===== src/rtl/fpu_master.sv =====
// rtl/fpu_master.sv - request FIFO plus single-outstanding FPU handshake master with timeout
module fpu_master #(
    parameter int bitness = 32,
    parameter int DEPTH   = 4,
    parameter int TIMEOUT = 1024
) (
    input  logic               clock,
    input  logic               reset,
    input  logic               req_valid,
    output logic               req_ready,
    input  logic [bitness-1:0] req_a,
    input  logic [bitness-1:0] req_b,
    input  logic [3:0]         req_cmd,
    output logic               fpu_input_rdy,
    input  logic               fpu_input_ack,
    output logic [bitness-1:0] fpu_data_a,
    output logic [bitness-1:0] fpu_data_b,
    output logic [3:0]         fpu_command,
    input  logic               fpu_output_rdy,
    output logic               fpu_output_ack,
    input  logic [bitness-1:0] fpu_result,
    output logic               rsp_valid,
    input  logic               rsp_ready,
    output logic [bitness-1:0] rsp_result,
    output logic               rsp_error,
    output logic [7:0]         issued_count
);
    localparam int AW = $clog2(DEPTH);
    localparam int CW = AW + 1;
    localparam int EW = 2 * bitness + 4;
    localparam logic [CW-1:0] FULL    = CW'(DEPTH);
    localparam logic [15:0]   TMO_MAX = 16'(TIMEOUT);

    typedef enum logic [1:0] {IDLE, ISSUE, WAIT, ACK} state_t;

    state_t             r_state;
    logic [EW-1:0]      r_mem [DEPTH];
    logic [AW-1:0]      r_wr_ptr;
    logic [AW-1:0]      r_rd_ptr;
    logic [CW-1:0]      r_count;
    logic               r_nonempty_d;
    logic [15:0]        r_tmo;
    logic               r_input_rdy;
    logic               r_output_ack;
    logic               r_rsp_valid;
    logic               r_rsp_error;
    logic [bitness-1:0] r_data_a;
    logic [bitness-1:0] r_data_b;
    logic [bitness-1:0] r_rsp_result;
    logic [3:0]         r_command;
    logic [7:0]         r_issued;

    logic               w_push;
    logic               w_pop;
    logic               w_tmo_hit;
    logic [15:0]        w_tmo_next;
    logic [EW-1:0]      w_head;

    assign req_ready  = (r_count < FULL);
    assign w_push     = req_valid && req_ready;
    assign w_head     = r_mem[r_rd_ptr];
    assign w_tmo_next = (r_tmo >= TMO_MAX) ? TMO_MAX : r_tmo + 16'd1;
    assign w_tmo_hit  = (w_tmo_next == TMO_MAX);
    // The head leaves on an operand ack, or when an ISSUE timeout can actually be reported.
    assign w_pop      = (r_state == ISSUE) && (fpu_input_ack || (w_tmo_hit && !r_rsp_valid));

    always_ff @(posedge clock) begin
        if (w_push) begin
            r_mem[r_wr_ptr] <= {req_a, req_b, req_cmd};
        end
    end

    always_ff @(posedge clock) begin
        if (reset) begin
            r_wr_ptr     <= '0;
            r_rd_ptr     <= '0;
            r_count      <= '0;
            r_nonempty_d <= 1'b0;
        end else begin
            if (w_push) r_wr_ptr <= r_wr_ptr + AW'(1);
            if (w_pop)  r_rd_ptr <= r_rd_ptr + AW'(1);
            if (w_push && !w_pop)      r_count <= r_count + CW'(1);
            else if (!w_push && w_pop) r_count <= r_count - CW'(1);
            // Occupancy reaches the FSM through one register stage, giving a two-edge issue latency.
            r_nonempty_d <= (r_count != '0);
        end
    end

    always_ff @(posedge clock) begin
        if (reset) begin
            r_state      <= IDLE;
            r_tmo        <= '0;
            r_input_rdy  <= 1'b0;
            r_output_ack <= 1'b0;
            r_rsp_valid  <= 1'b0;
            r_rsp_error  <= 1'b0;
            r_rsp_result <= '0;
            r_data_a     <= '0;
            r_data_b     <= '0;
            r_command    <= '0;
            r_issued     <= '0;
        end else begin
            if (r_rsp_valid && rsp_ready) r_rsp_valid <= 1'b0;
            case (r_state)
                IDLE: begin
                    if (r_nonempty_d && (r_count != '0)) begin
                        {r_data_a, r_data_b, r_command} <= w_head;
                        r_input_rdy <= 1'b1;
                        r_tmo       <= '0;
                        r_state     <= ISSUE;
                    end
                end
                ISSUE: begin
                    r_tmo <= w_tmo_next;
                    if (fpu_input_ack) begin
                        r_input_rdy <= 1'b0;
                        r_state     <= WAIT;
                    end else if (w_tmo_hit && !r_rsp_valid) begin
                        r_input_rdy  <= 1'b0;
                        r_rsp_valid  <= 1'b1;
                        r_rsp_error  <= 1'b1;
                        r_rsp_result <= '0;
                        r_issued     <= r_issued + 8'd1;
                        r_state      <= IDLE;
                    end
                end
                WAIT: begin
                    if (fpu_output_rdy) begin
                        // A held response stalls the result without consuming timeout budget.
                        if (!r_rsp_valid) begin
                            r_output_ack <= 1'b1;
                            r_rsp_result <= fpu_result;
                            r_rsp_error  <= 1'b0;
                            r_rsp_valid  <= 1'b1;
                            r_issued     <= r_issued + 8'd1;
                            r_state      <= ACK;
                        end
                    end else begin
                        r_tmo <= w_tmo_next;
                        if (w_tmo_hit && !r_rsp_valid) begin
                            r_rsp_valid  <= 1'b1;
                            r_rsp_error  <= 1'b1;
                            r_rsp_result <= '0;
                            r_issued     <= r_issued + 8'd1;
                            r_state      <= IDLE;
                        end
                    end
                end
                ACK: begin
                    r_output_ack <= 1'b0;
                    r_state      <= IDLE;
                end
                default: r_state <= IDLE;
            endcase
        end
    end

    assign fpu_input_rdy  = r_input_rdy;
    assign fpu_data_a     = r_data_a;
    assign fpu_data_b     = r_data_b;
    assign fpu_command    = r_command;
    assign fpu_output_ack = r_output_ack;
    assign rsp_valid      = r_rsp_valid;
    assign rsp_result     = r_rsp_result;
    assign rsp_error      = r_rsp_error;
    assign issued_count   = r_issued;
endmodule


===== config.mk =====
export PLATFORM = ihp-sg13g2
export DESIGN_NAME = fpu_master
export DESIGN_NICKNAME = d
export VERILOG_FILES = /design/src/rtl/fpu_master.sv
export SDC_FILE = /design/constraint.sdc
export NUM_CORES = 1
export LEC_CHECK = 0
export BUFFER_PORTS_ARGS = -buffer_cell sg13g2_buf_2
export CORE_AREA = 24 24 354 357
export CTS_BUF_LIST = sg13g2_buf_4 sg13g2_buf_8
export CTS_CLUSTER_DIAMETER = 120
export DETAILED_ROUTE_END_ITERATION = 16
export DIE_AREA = 0 0 378 381
export GPL_ROUTABILITY_DRIVEN = 1
export SYNTH_ARGS = -nofsm -noshare
export SYNTH_HDL_FRONTEND = slang
export SYNTH_SLANG_ARGS = --single-unit

===== constraint.sdc =====
create_clock -name clock -period 2 [get_ports clock]
set_clock_uncertainty 0.05 [all_clocks]
set_input_delay 0.6 -clock clock [delete_from_list [all_inputs] [get_ports clock]]
set_output_delay 0.6 -clock clock [all_outputs]
set_load 0.1 [all_outputs]

After elaboration in Yosys (flattened, before gate mapping)
Memories as Yosys holds them, arrays and structs flattened. A register that Yosys moved wholly into a read port is not among the register bits.
Index checks and enable logic that the tools add are counted.

storage, ports and cells
  bits in writable memories = 272
  word-level logic and storage cells = 98
  output and inout bits = 113
  register bits = 70
  memories kept = 1
  input port bits = 106

operators by class
  $lt $le $gt $ge = 2
  mux-type cells = 42
  equality and inequality tests = 11
  add/sub/neg operators = 6
  reductions and logical operators = 24

memory list
  memory  depth  bits a word  read ports  clocked after Yosys merged registers in  write ports  RTL line  source
  r_mem   4      68           1           1                                        1            37        logic [EW-1:0] r_mem [DEPTH];

operators with widths
  kind                                                                     number
  32-bit two-way mux                                                       4
  32-bit one-hot mux with 2 select lines                                   1
  16-bit two-way mux                                                       3
  16-bit one-hot mux with 3 select lines                                   1
  8-bit two-way mux                                                        4
  16-bit by 1-bit adder with 16-bit output, second input constant          1
  16-bit by 11-bit equality test with 1-bit output, second input constant  1
  16-bit by 11-bit >= comparator with 1-bit output, second input constant  1
  1-bit two-way mux                                                        16
  8-bit one-hot mux with 2 select lines                                    1
  3-bit AND reduction                                                      4
  2-bit two-way mux                                                        5
  2-bit != test, second input constant                                     5
  8-bit by 1-bit adder with 8-bit output, second input constant            1
  1-bit one-hot mux with 2 select lines                                    4
  2-bit one-hot mux with 4 select lines                                    1
  2-bit nonzero test                                                       4
  1-bit logical AND                                                        7
  3-bit two-way mux                                                        2
  3-bit nonzero test                                                       2
  2-bit by 1-bit adder with 2-bit output, second input constant            2
  2-bit equality test, second input constant                               2
  2-bit AND reduction                                                      2
  3-bit by 1-bit adder with 3-bit output, second input constant            1
  other kinds (8)                                                          10

Logic depth before layout (Yosys ltp)
Gate-level depths: netlist of the first run.

  word-level depth = 9
  depth in mapped cells = 10
  depth with buffers taken out = 5

Worst setup path before layout of the first run
No wires, ideal clock.

  path kind = input port to flip-flop
  from = input req_valid
  to = memory r_mem[3][47] (netlist bit)
  slack = 0.352 ns
  buffers on the path = 3
  arrival time = 1.476 ns
  setup time = 0.122 ns
  cell stages on the path = 7
  required time = 1.828 ns
  cell sequence = nor2b_1 > nand2_1 > nor2_1 > buf_2 > buf_4 > buf_4 > mux2_1

between the ends
  cells in the longest elaborated chain, start to end = 3

ends and longest elaborated chain
  what                                     RTL line  source
  start: declaration                       9         input logic req_valid,
  1-bit logical AND                        60        assign w_push = req_valid && req_ready;
  1-bit two-way mux                        68        if (w_push) begin
  1-bit two-way mux (not written as such)  69        r_mem[r_wr_ptr] <= {req_a, req_b, req_cmd};
  end: declaration                         37

No other way between the ends.

Worst setup path after layout of the first run
  from = register r_tmo[4]
  to = register r_issued[5], in the netlist issued_count[5]

between the ends
  cells in the longest elaborated chain, start to end = 7
  elaborated cells between the ends (all ways) = 9
  those cells by class = 1 x add/sub; 1 x order compare; 1 x eq/ne; 5 x mux; 1 x reduce/logical

ends and longest elaborated chain
  what                                                                                                          RTL line  source
  start: declaration                                                                                            42        logic [15:0] r_tmo;
  start signal: assignment                                                                                      114       r_tmo <= w_tmo_next;
  start signal: assignment                                                                                      139       r_tmo <= w_tmo_next;
  16-bit by 1-bit adder with 16-bit output or 16-bit by 11-bit >= comparator with 1-bit output (tied branches)  62        assign w_tmo_next = (r_tmo >= TMO_MAX) ? TMO_MAX : r_tmo + 16'd1;
  16-bit two-way mux (*)                                                                                        62
  16-bit by 11-bit equality test with 1-bit output (*)                                                          63        assign w_tmo_hit = (w_tmo_next == TMO_MAX);
  1-bit logical AND (*)                                                                                         118, 140
  8-bit two-way mux (*)                                                                                         n/a
  8-bit two-way mux, on equally long branches                                                                   n/a
  8-bit one-hot mux with 2 select lines (*)                                                                     n/a
  end signal: assignment                                                                                        123       r_issued <= r_issued + 8'd1;
  end signal: assignment                                                                                        135       r_issued <= r_issued + 8'd1;
  end signal: assignment                                                                                        144       r_issued <= r_issued + 8'd1;
  end: declaration                                                                                              51        logic [7:0] r_issued;

Every way passes the cells marked *; elsewhere a longest branch is shown, timed or not. The select of a mux whose other input is x is not followed.
A chain may end at the register's enable or synchronous reset.

==> impl_metrics.py, run 1 <==
metrics = {
    "placement": {
        "port_buffers": 218,
        "gp_congestion": 0.569,
        "pre_cts_slack_ns": 0.170,
        "dp_hpwl_um": 49700,
    },
    "die": {
        "start_util": 0.299,
        "coreArea_mm2": 0.108,
        "ios": 219,
        "fp.dieW_um": 378,
        "dieArea_mm2": 0.144,
        "die_h_um": 381,
        "rows": 87,
        "tap_cells": 0,
    },
    "setup_path": {
        "endpoint_kind": "register",
        "reg2reg_depth": 7,
        "crit_fanout": 7,
        "arrival_ns": 1.85,
        "critPathRequiredTime_ns": 2.15,
        "critPathLaunchType": "register",
        "critPathKind": "reg -> reg",
    },
    "finish": {
        "drive_above_1_share": 0.163,
        "final_util": 0.362,
        "num-fill-cells": 6676,
        "final_nets": 2170,
        "synthToLayoutAreaGrowth_pct": 21.0,
        "insertedDiodeCount": 0,
    },
    "clock_tree": {
        "clock_path_buffers": 3,
        "cts_inserted_buffers": 61,
        "root_buffer": "buf_8",
        "cts.repair.resized": 0,
        "cts_setup_buffers": 0,
        "clock_latency_ns": 0.33,
        "holdBufCountCts": 0,
        "cts_tree": "done",
        "clock-sinks": 405,
        "clk_pin_slew_ns": 0.04,
        "htreeDepth": 3,
    },
    "worst_hold_path": {
        "hold_path_depth": 2,
        "hold_class": "reg -> reg",
    },
    "logic_synthesis": {
        "ys_seq_elements": 405,
        "ys_warn_count": 1,
        "muxShareOfSynthArea": 0.234,
        "synth.area.top_cells": "dfrbpq_1, mux2_1, mux4_1",
        "ys.flop_type": "dfrbpq_1",
        "synth.avg_cell_area_um2": 24.3,
        "synth_top_area_cell": "dfrbpq_1",
        "yosys.area_share.simple": 0.0680,
        "synth_cells": 1336,
        "synth_top_area_share": 0.611,
        "synth_comb_area_leader": "multiplexers",
        "synth_xor_area_frac": 0.00268,
        "synth_compound_area_frac": 0.0458,
        "synth.yosys.seq_area_share": 0.611,
        "ys_types": 34,
        "synth_area_mm2": 0.0325,
    },
    "routing": {
        "post_drt_wl_per_cell_um": 30.9,
        "wl_metal2_um": 31800,
        "vias_per_cell": 5.44,
        "wl_um": 63900,
        "metal4_length_um": 358,
        "drcViolationCount": 0,
        "dr.pass1.iters": 4,
        "wl_metal3_um": 31700,
        "vias": 11300,
        "drt_iter0_drc": 508,
        "antenna_left": 0,
    },
    "sta": {
        "setup_viol": 0,
        "finalWorstSetupSlack_ns": 0.295,
        "slew_viol_final": 0,
        "tightest_slew_ns": 0.372,
        "min_period_ns": 1.71,
        "period_share": 0.853,
        "rsz0062_at_grt": "no",
        "final.setup.tns_ns": 0,
        "drv_fanout": 0,
        "fmax_mhz": 586,
        "hold_viol_final": 0,
        "slew_headroom": 0.852,
    },
    "power": {
        "p_per_area_mw_per_mm2": 646,
        "finalPower_uw": 25400,
        "ir_worst_vdd_mv": 14.0,
        "leakage_uw": 4.54,
    },
    "run": {
        "drv_cap": 0,
    },
    "global_routing": {
        "overflow": 0,
        "grt_antenna_before_repair": 0,
        "track_usage": 0.0573,
        "grt_first_pass_wirelength_um": 95100,
        "grt_pass1_vias": 12600,
        "grt_max_degree": 9,
    },
    "outcome": {
        "outcome": "completed",
    },
}
cells in the final DEF, fill, tap and decap left out, types with 5 or more instances in the layout:
master	count
nor2b_1	11
buf_8	75
nand3_1	12
buf_2	252
buf_4	5
mux2_1	276
tiehi	405
mux4_1	68
nand2b_1	10
and3_1	7
xnor2_1	6
buf_1	94
a21oi_1	99
a21o_1	7
nor3_1	9
o21ai_1	37
inv_1	53
a221oi_1	8
dfrbpq_1	405
nor2_1	19
nand2_1	183
cell families after synthesis:
| group | after synthesis |
|---|---|
| AOI/OAI and AO/OA | 155 |
| xor gates and xnor gates | 6 |
| buffers and inverters | 150 |
| DFF | 405 |
| muxes | 344 |
| other | 1 |
| and+or+nand+nor | 275 |
per-layer routing:
layer   GRT usage  part of all wire  vias up
Metal1          -                 -     6147
Metal2      0.127              0.50     5061
Metal3      0.104              0.50       57
Metal4          0            0.0056        6
Metal5          0           0.00028        -
final cells by class:
class / instances / area (um2) / area share
Clock buffer: 65 / 1530 / 0.0390
Clock inverter: 5 / 41.7 / 0.00106
Inverter: 50 / 272 / 0.00693
Multi-Input combinational cell: 780 / 11400 / 0.290
Sequential cell: 405 / 19800 / 0.505
Tie cell: 405 / 2940 / 0.0748
Timing Repair Buffer: 361 / 3280 / 0.0834
state kept, by name (all words and copies together), names as in the netlist, 3 cells and up:
| name | count |
|---|---|
| rsp_result | 32 |
| fpu_data_b | 32 |
| issued_count | 8 |
| r_tmo | 11 |
| r_count | 3 |
| r_mem | 272 |
| fpu_command | 4 |
| fpu_data_a | 32 |
critical path, stage by stage (launching register included):
cell and delay [ns]:
dfrbpq_1 0.24, and3_1 0.17, nand4_1 0.30, a221oi_1 0.27, buf_1 0.18, buf_1 0.17, nand3_1 0.11, a21oi_1 0.09
report_power, final:
| part | switching [uW] | total, uW | internal (uW) |
|---|---|---|---|
| registers | 946 | 15700 | 14700 |
| logic | 2580 | 5200 | 2620 |
| clock network | 2080 | 4490 | 2410 |
| total | 5600 | 25400 | 19800 |
through the flow:
stage / hold WS (ns) / std cells / instance area [um2]
floorplan: 0.234 / 1740 / 35400
CTS: 0.244 / 2071 / 39300
finish: 0.240 / 2071 / 39300
global placement: 0.224 / 2001 / 37700
global route: 0.251 / 2071 / 39300
detailed placement: 0.233 / 2001 / 37700
synth_stat cells (all sizes together), types with 6 or more instances:
library cell	instances
dfrbpq	405
nand2	183
nand2b	11
a21oi	100
mux2	276
nor3	9
mux4	68
and3	7
a221oi	8
xnor2	6
nand3	12
a21o	7
nor2	19
buf	100
o21ai	37
nor2b	11
inv	50
final timing paths:
kind                           to  slack [ns]            from
setup / recovery  issued_count[5]        0.29        r_tmo[4]
hold / removal     fpu_output_ack        0.24  fpu_output_ack
hold reg to reg    fpu_output_ack        0.24  fpu_output_ack
setup reg to reg  issued_count[5]        0.29        r_tmo[4]
No activity file was read; power rests on OpenSTA's default activity.
==> inputs of run 2 (changes only) <==
--- a/config.mk
+++ b/config.mk
@@ -5,12 +5,12 @@
 export SDC_FILE = /design/constraint.sdc
 export NUM_CORES = 1
 export LEC_CHECK = 0
-export BUFFER_PORTS_ARGS = -buffer_cell sg13g2_buf_2
 export CORE_AREA = 24 24 354 357
 export CTS_BUF_LIST = sg13g2_buf_4 sg13g2_buf_8
 export CTS_CLUSTER_DIAMETER = 120
 export DETAILED_ROUTE_END_ITERATION = 16
 export DIE_AREA = 0 0 378 381
+export DONT_BUFFER_PORTS = 1
 export GPL_ROUTABILITY_DRIVEN = 1
 export SYNTH_ARGS = -nofsm -noshare
 export SYNTH_HDL_FRONTEND = slang
==> run 2 against run 1 <==
Compared with the run above:
- sequential share of layout area rose by 2.5 points
- largest power group unchanged
- clock power barely moved
- register-to-register slack got worse by 0.07 ns
==> impl_metrics.py, run 2 (synthesis results as in run 1) <==
metrics = {
    "setup_path": {
        "reg2reg_depth": 7,
        "critPathKind": "reg -> reg",
        "critPathLaunchType": "register",
        "critPathRequiredTime_ns": 2.16,
        "endpoint_kind": "register",
        "arrival_ns": 1.94,
        "crit_fanout": 8,
    },
    "die": {
        "coreArea_mm2": 0.108,
        "rows": 87,
        "die_h_um": 381,
        "dieArea_mm2": 0.144,
        "ios": 219,
        "tap_cells": 0,
        "start_util": 0.299,
        "fp.dieW_um": 378,
    },
    "sta": {
        "drv_fanout": 0,
        "fmax_mhz": 564,
        "slew_viol_final": 0,
        "hold_viol_final": 0,
        "tightest_slew_ns": 0.548,
        "hold_ws_ns": 0.266,
        "setup_viol": 0,
        "period_share": 0.887,
        "slew_headroom": 0.781,
        "rsz0062_at_grt": "no",
        "final.setup.tns_ns": 0,
        "min_period_ns": 1.77,
    },
    "finish": {
        "final_util": 0.345,
        "num-fill-cells": 6709,
        "drive_above_1_share": 0.0664,
        "synthToLayoutAreaGrowth_pct": 15.2,
        "seq_area_mm2": 0.0198,
        "largest_reg_flops": 272,
        "top_register": "r_mem",
        "layout_common_cells": "dfrbpq_1, tiehi, mux2_1, nand2_1, a21oi_1",
        "insertedDiodeCount": 0,
        "final_nets": 1938,
        "fin_cells": 1838,
        "multiInputGateArea_mm2": 0.0114,
    },
    "power": {
        "leakage_uw": 4.64,
        "switchingPower_uw": 5440,
        "swShare": 0.216,
        "p_per_area_mw_per_mm2": 672,
        "ir_worst_vdd_mv": 9.47,
        "p_int_uw": 19700,
        "pwr-share-clk": 0.179,
        "p_seq_frac": 0.662,
        "pwr-share-comb": 0.159,
    },
    "global_routing": {
        "track_usage": 0.0559,
        "grt_antenna_before_repair": 0,
        "overflow": 0,
        "grt_max_degree": 116,
        "grt_first_pass_wirelength_um": 91800,
        "grt_pass1_vias": 11500,
    },
    "placement": {
        "dp_cells": 1769,
        "dp_hpwl_um": 47400,
        "gp_congestion": 0.569,
        "port_buffers": 0,
    },
    "worst_hold_path": {
        "hold_path_depth": 1,
        "hold_class": "reg -> reg",
    },
    "clock_tree": {
        "htreeDepth": 3,
        "holdBufCountCts": 0,
        "root_buffer": "buf_8",
        "clock_latency_ns": 0.33,
        "cts_tree": "done",
        "clock_path_buffers": 3,
        "cts.repair.resized": 0,
        "clock-sinks": 405,
        "cts_inserted_buffers": 61,
        "cts_setup_buffers": 0,
        "clk_pin_slew_ns": 0.04,
    },
    "routing": {
        "dr.pass1.iters": 4,
        "vias_per_cell": 5.76,
        "wl_metal3_um": 30800,
        "wl_um": 62200,
        "antenna_left": 0,
        "drt_iter0_drc": 450,
        "metal4_length_um": 290,
        "wl_metal2_um": 31100,
        "post_drt_wl_per_cell_um": 33.8,
        "vias": 10600,
        "drcViolationCount": 0,
    },
    "outcome": {
        "outcome": "completed",
    },
    "run": {
        "drv_cap": 0,
    },
}
run 2: changes by cell type in the layout (fill, tap and decap cells not counted), moves of 2 or more:
cell / before / now
buf_8: 75 / 86
buf_1: 94 / 78
buf_2: 252 / 23
inv_1: 53 / 51
buf_4: 5 / 7
run 2: per-layer routing:
metal   GRT usage  vias to the layer above  share of wire
Metal1          -                     5701              -
Metal2      0.125                     4822           0.50
Metal3      0.101                       70           0.50
Metal4          0                        2         0.0047
Metal5          0                        -        0.00011
run 2: worst paths after layout:
| path | start | endpoint | slack [ns] |
|---|---|---|---|
| min | r_mem[1][19] | r_mem[1][19] | 0.27 |
| min reg2reg | r_mem[1][19] | r_mem[1][19] | 0.27 |
| max | r_tmo[0] | issued_count[6] | 0.23 |
| max reg2reg | r_tmo[0] | issued_count[6] | 0.23 |
run 2: stage by stage:
stage	worst slack, ns	area [um2]	total power (uW)
after floorplan	0.352	35400	19600
after global placement	0.189	35800	20700
after detailed placement	0.204	35800	20800
after CTS	0.240	37400	25300
after global routing	0.112	37400	26100
final	0.226	37400	25100
run 2: area by class of cell:
| class | instances | area share |
|---|---|---|
| multi-input cells | 780 | 0.304 |
| clock buffers | 66 | 0.0416 |
| flip-flops and latches | 405 | 0.530 |
| inverters | 50 | 0.00728 |
| clock inverters | 3 | 0.000631 |
| repair buffers | 129 | 0.0373 |
| tie cells | 405 | 0.0786 |
run 2: power by group through the flow:
stage | registers, uW | logic (uW) | clock network (uW)
global route | 16900 | 4360 | 4880
detailed placement | 16800 | 4000 | 0
floorplan | 16300 | 3280 | 0
finish | 16600 | 4000 | 4480
global placement | 16700 | 3950 | 0
CTS | 16700 | 4040 | 4590
run 2: critical path: stages, from the launching register on:
cell	delay, ns
dfrbpq_1	0.24
and4_1	0.18
nand4_1	0.28
a221oi_1	0.26
buf_1	0.17
buf_1	0.17
nand3_1	0.13
mux2_1	0.17
==> inputs of run 3 (changes only) <==
==> constraint.sdc (replaced) <==
create_clock -name clock -period 2 [get_ports clock]
set_clock_uncertainty 0.05 [all_clocks]
set_input_delay 0.6 -clock clock [delete_from_list [all_inputs] [get_ports clock]]
set_output_delay 0.6 -clock clock [all_outputs]
set_load 0.01 [all_outputs]
==> run 3 against run 2 <==
Compared with the run above:
- register-to-register slack improved by 0.10 ns
- sequential power decreased by 5%
- non-clock buffer count is 8 lower
- sequential share of layout area increased by 0.43 points
- utilization down 0.28 points
- critical path depth unchanged
- wire length is 0.25% lower
- fmax rose by 6.0%
- combinational power decreased by 3%
- die area stayed put
- worst hold slack got worse by 0.0032 ns
- critical endpoint is now issued_count[5]
==> impl_metrics.py, run 3 (synthesis results as in run 1) <==
metrics = {
    "setup_path": {
        "critPathKind": "reg -> reg",
        "endpoint_kind": "register",
        "crit_fanout": 7,
        "critPathLaunchType": "register",
        "arrival_ns": 1.81,
        "reg2reg_depth": 7,
        "critPathRequiredTime_ns": 2.14,
    },
    "die": {
        "rows": 87,
        "fp.dieW_um": 378,
        "die_h_um": 381,
        "dieArea_mm2": 0.144,
        "coreArea_mm2": 0.108,
        "start_util": 0.299,
        "tap_cells": 0,
        "ios": 219,
    },
    "placement": {
        "port_buffers": 0,
        "dp_hpwl_um": 47300,
        "gp_congestion": 0.572,
    },
    "sta": {
        "hold_ws_ns": 0.263,
        "final.setup.tns_ns": 0,
        "slew_viol_final": 0,
        "hold_viol_final": 0,
        "min_period_ns": 1.67,
        "setup_viol": 0,
        "tightest_slew_ns": 0.429,
        "rsz0062_at_grt": "no",
        "slew_headroom": 0.829,
        "period_share": 0.837,
        "drv_fanout": 0,
        "fmax_mhz": 598,
    },
    "routing": {
        "wl_um": 62000,
        "dr.pass1.iters": 4,
        "wl_metal3_um": 30600,
        "metal4_length_um": 531,
        "post_drt_wl_per_cell_um": 33.8,
        "antenna_left": 0,
        "wl_metal2_um": 30900,
        "drt_iter0_drc": 455,
        "vias_per_cell": 5.75,
        "vias": 10500,
        "drcViolationCount": 0,
    },
    "finish": {
        "synthToLayoutAreaGrowth_pct": 14.3,
        "top_register": "r_mem",
        "final_util": 0.342,
        "final_nets": 1931,
        "drive_above_1_share": 0.0649,
        "layout_common_cells": "dfrbpq_1, tiehi, mux2_1, nand2_1, a21oi_1",
        "insertedDiodeCount": 0,
        "num-fill-cells": 6679,
        "seq_area_mm2": 0.0198,
        "multiInputGateArea_mm2": 0.0114,
        "largest_reg_flops": 272,
    },
    "run": {
        "drv_cap": 0,
    },
    "clock_tree": {
        "clk_pin_slew_ns": 0.03,
        "cts_tree": "done",
        "cts.repair.resized": 0,
        "root_buffer": "buf_8",
        "htreeDepth": 3,
        "clock_path_buffers": 3,
        "clock-sinks": 405,
        "clock_latency_ns": 0.33,
        "cts_setup_buffers": 0,
        "cts_inserted_buffers": 62,
        "holdBufCountCts": 0,
    },
    "global_routing": {
        "grt_max_degree": 116,
        "grt_first_pass_wirelength_um": 90900,
        "grt_pass1_vias": 11500,
        "track_usage": 0.0556,
        "grt_antenna_before_repair": 0,
        "overflow": 0,
    },
    "power": {
        "leakage_uw": 4.66,
        "p_per_area_mw_per_mm2": 651,
        "ir_worst_vdd_mv": 13.6,
    },
    "worst_hold_path": {
        "hold_class": "reg -> reg",
        "hold_path_depth": 2,
    },
    "outcome": {
        "outcome": "completed",
    },
}
## run 3: cell types whose count changed in the layout (fill, tap and decap cells not counted), sizes merged
cell / before / now
inv: 53 / 56
buf: 195 / 187
## run 3: path summary, 6_finish.rpt
kind	start	to	slack [ns]
worst min-delay path	r_tmo[6]	r_tmo[6]	0.26
worst max-delay path	r_tmo[4]	issued_count[5]	0.33
worst max register to register	r_tmo[4]	issued_count[5]	0.33
worst min register to register	r_tmo[6]	r_tmo[6]	0.26
## run 3: cell type report
| cell class | count | share of cell area |
|---|---|---|
| clock buffers | 66 | 0.0420 |
| clock inverters | 6 | 0.00132 |
| inverters | 50 | 0.00733 |
| multi-input cells | 780 | 0.307 |
| flip-flops and latches | 405 | 0.535 |
| tie cells | 405 | 0.0792 |
| repair buffers | 121 | 0.0288 |
## run 3: routing by layer
metal   share of wire  GRT usage
Metal2           0.50      0.124
Metal3           0.49      0.100
Metal4         0.0086   0.000294
Metal5              0          0
## run 3: critical path, cell delays in order, from the launching register on
cell and delay [ns]:
dfrbpq_1 0.24, and3_1 0.17, nand4_1 0.26, a221oi_1 0.26, buf_1 0.19, buf_1 0.17
nand3_1 0.10, a21oi_1 0.09
## run 3: power breakdown
| part | total, uW | internal [uW] | switching [uW] |
|---|---|---|---|
| sequential | 15800 | 14700 | 1060 |
| clock | 4490 | 2440 | 2050 |
| combinational | 3880 | 2410 | 1470 |
## run 3: per-stage QoR
step                      cell area, um2  total power [uW]  setup WS (ns)  instances
final                              37100             24200          0.326       1833
after global placement             35500             19700          0.224       1761
after CTS                          37100             24400          0.301       1833
after floorplan                    35400             18700          0.352       1740
after detailed placement           35500             19800          0.239       1761
after global routing               37100             25200          0.131       1833
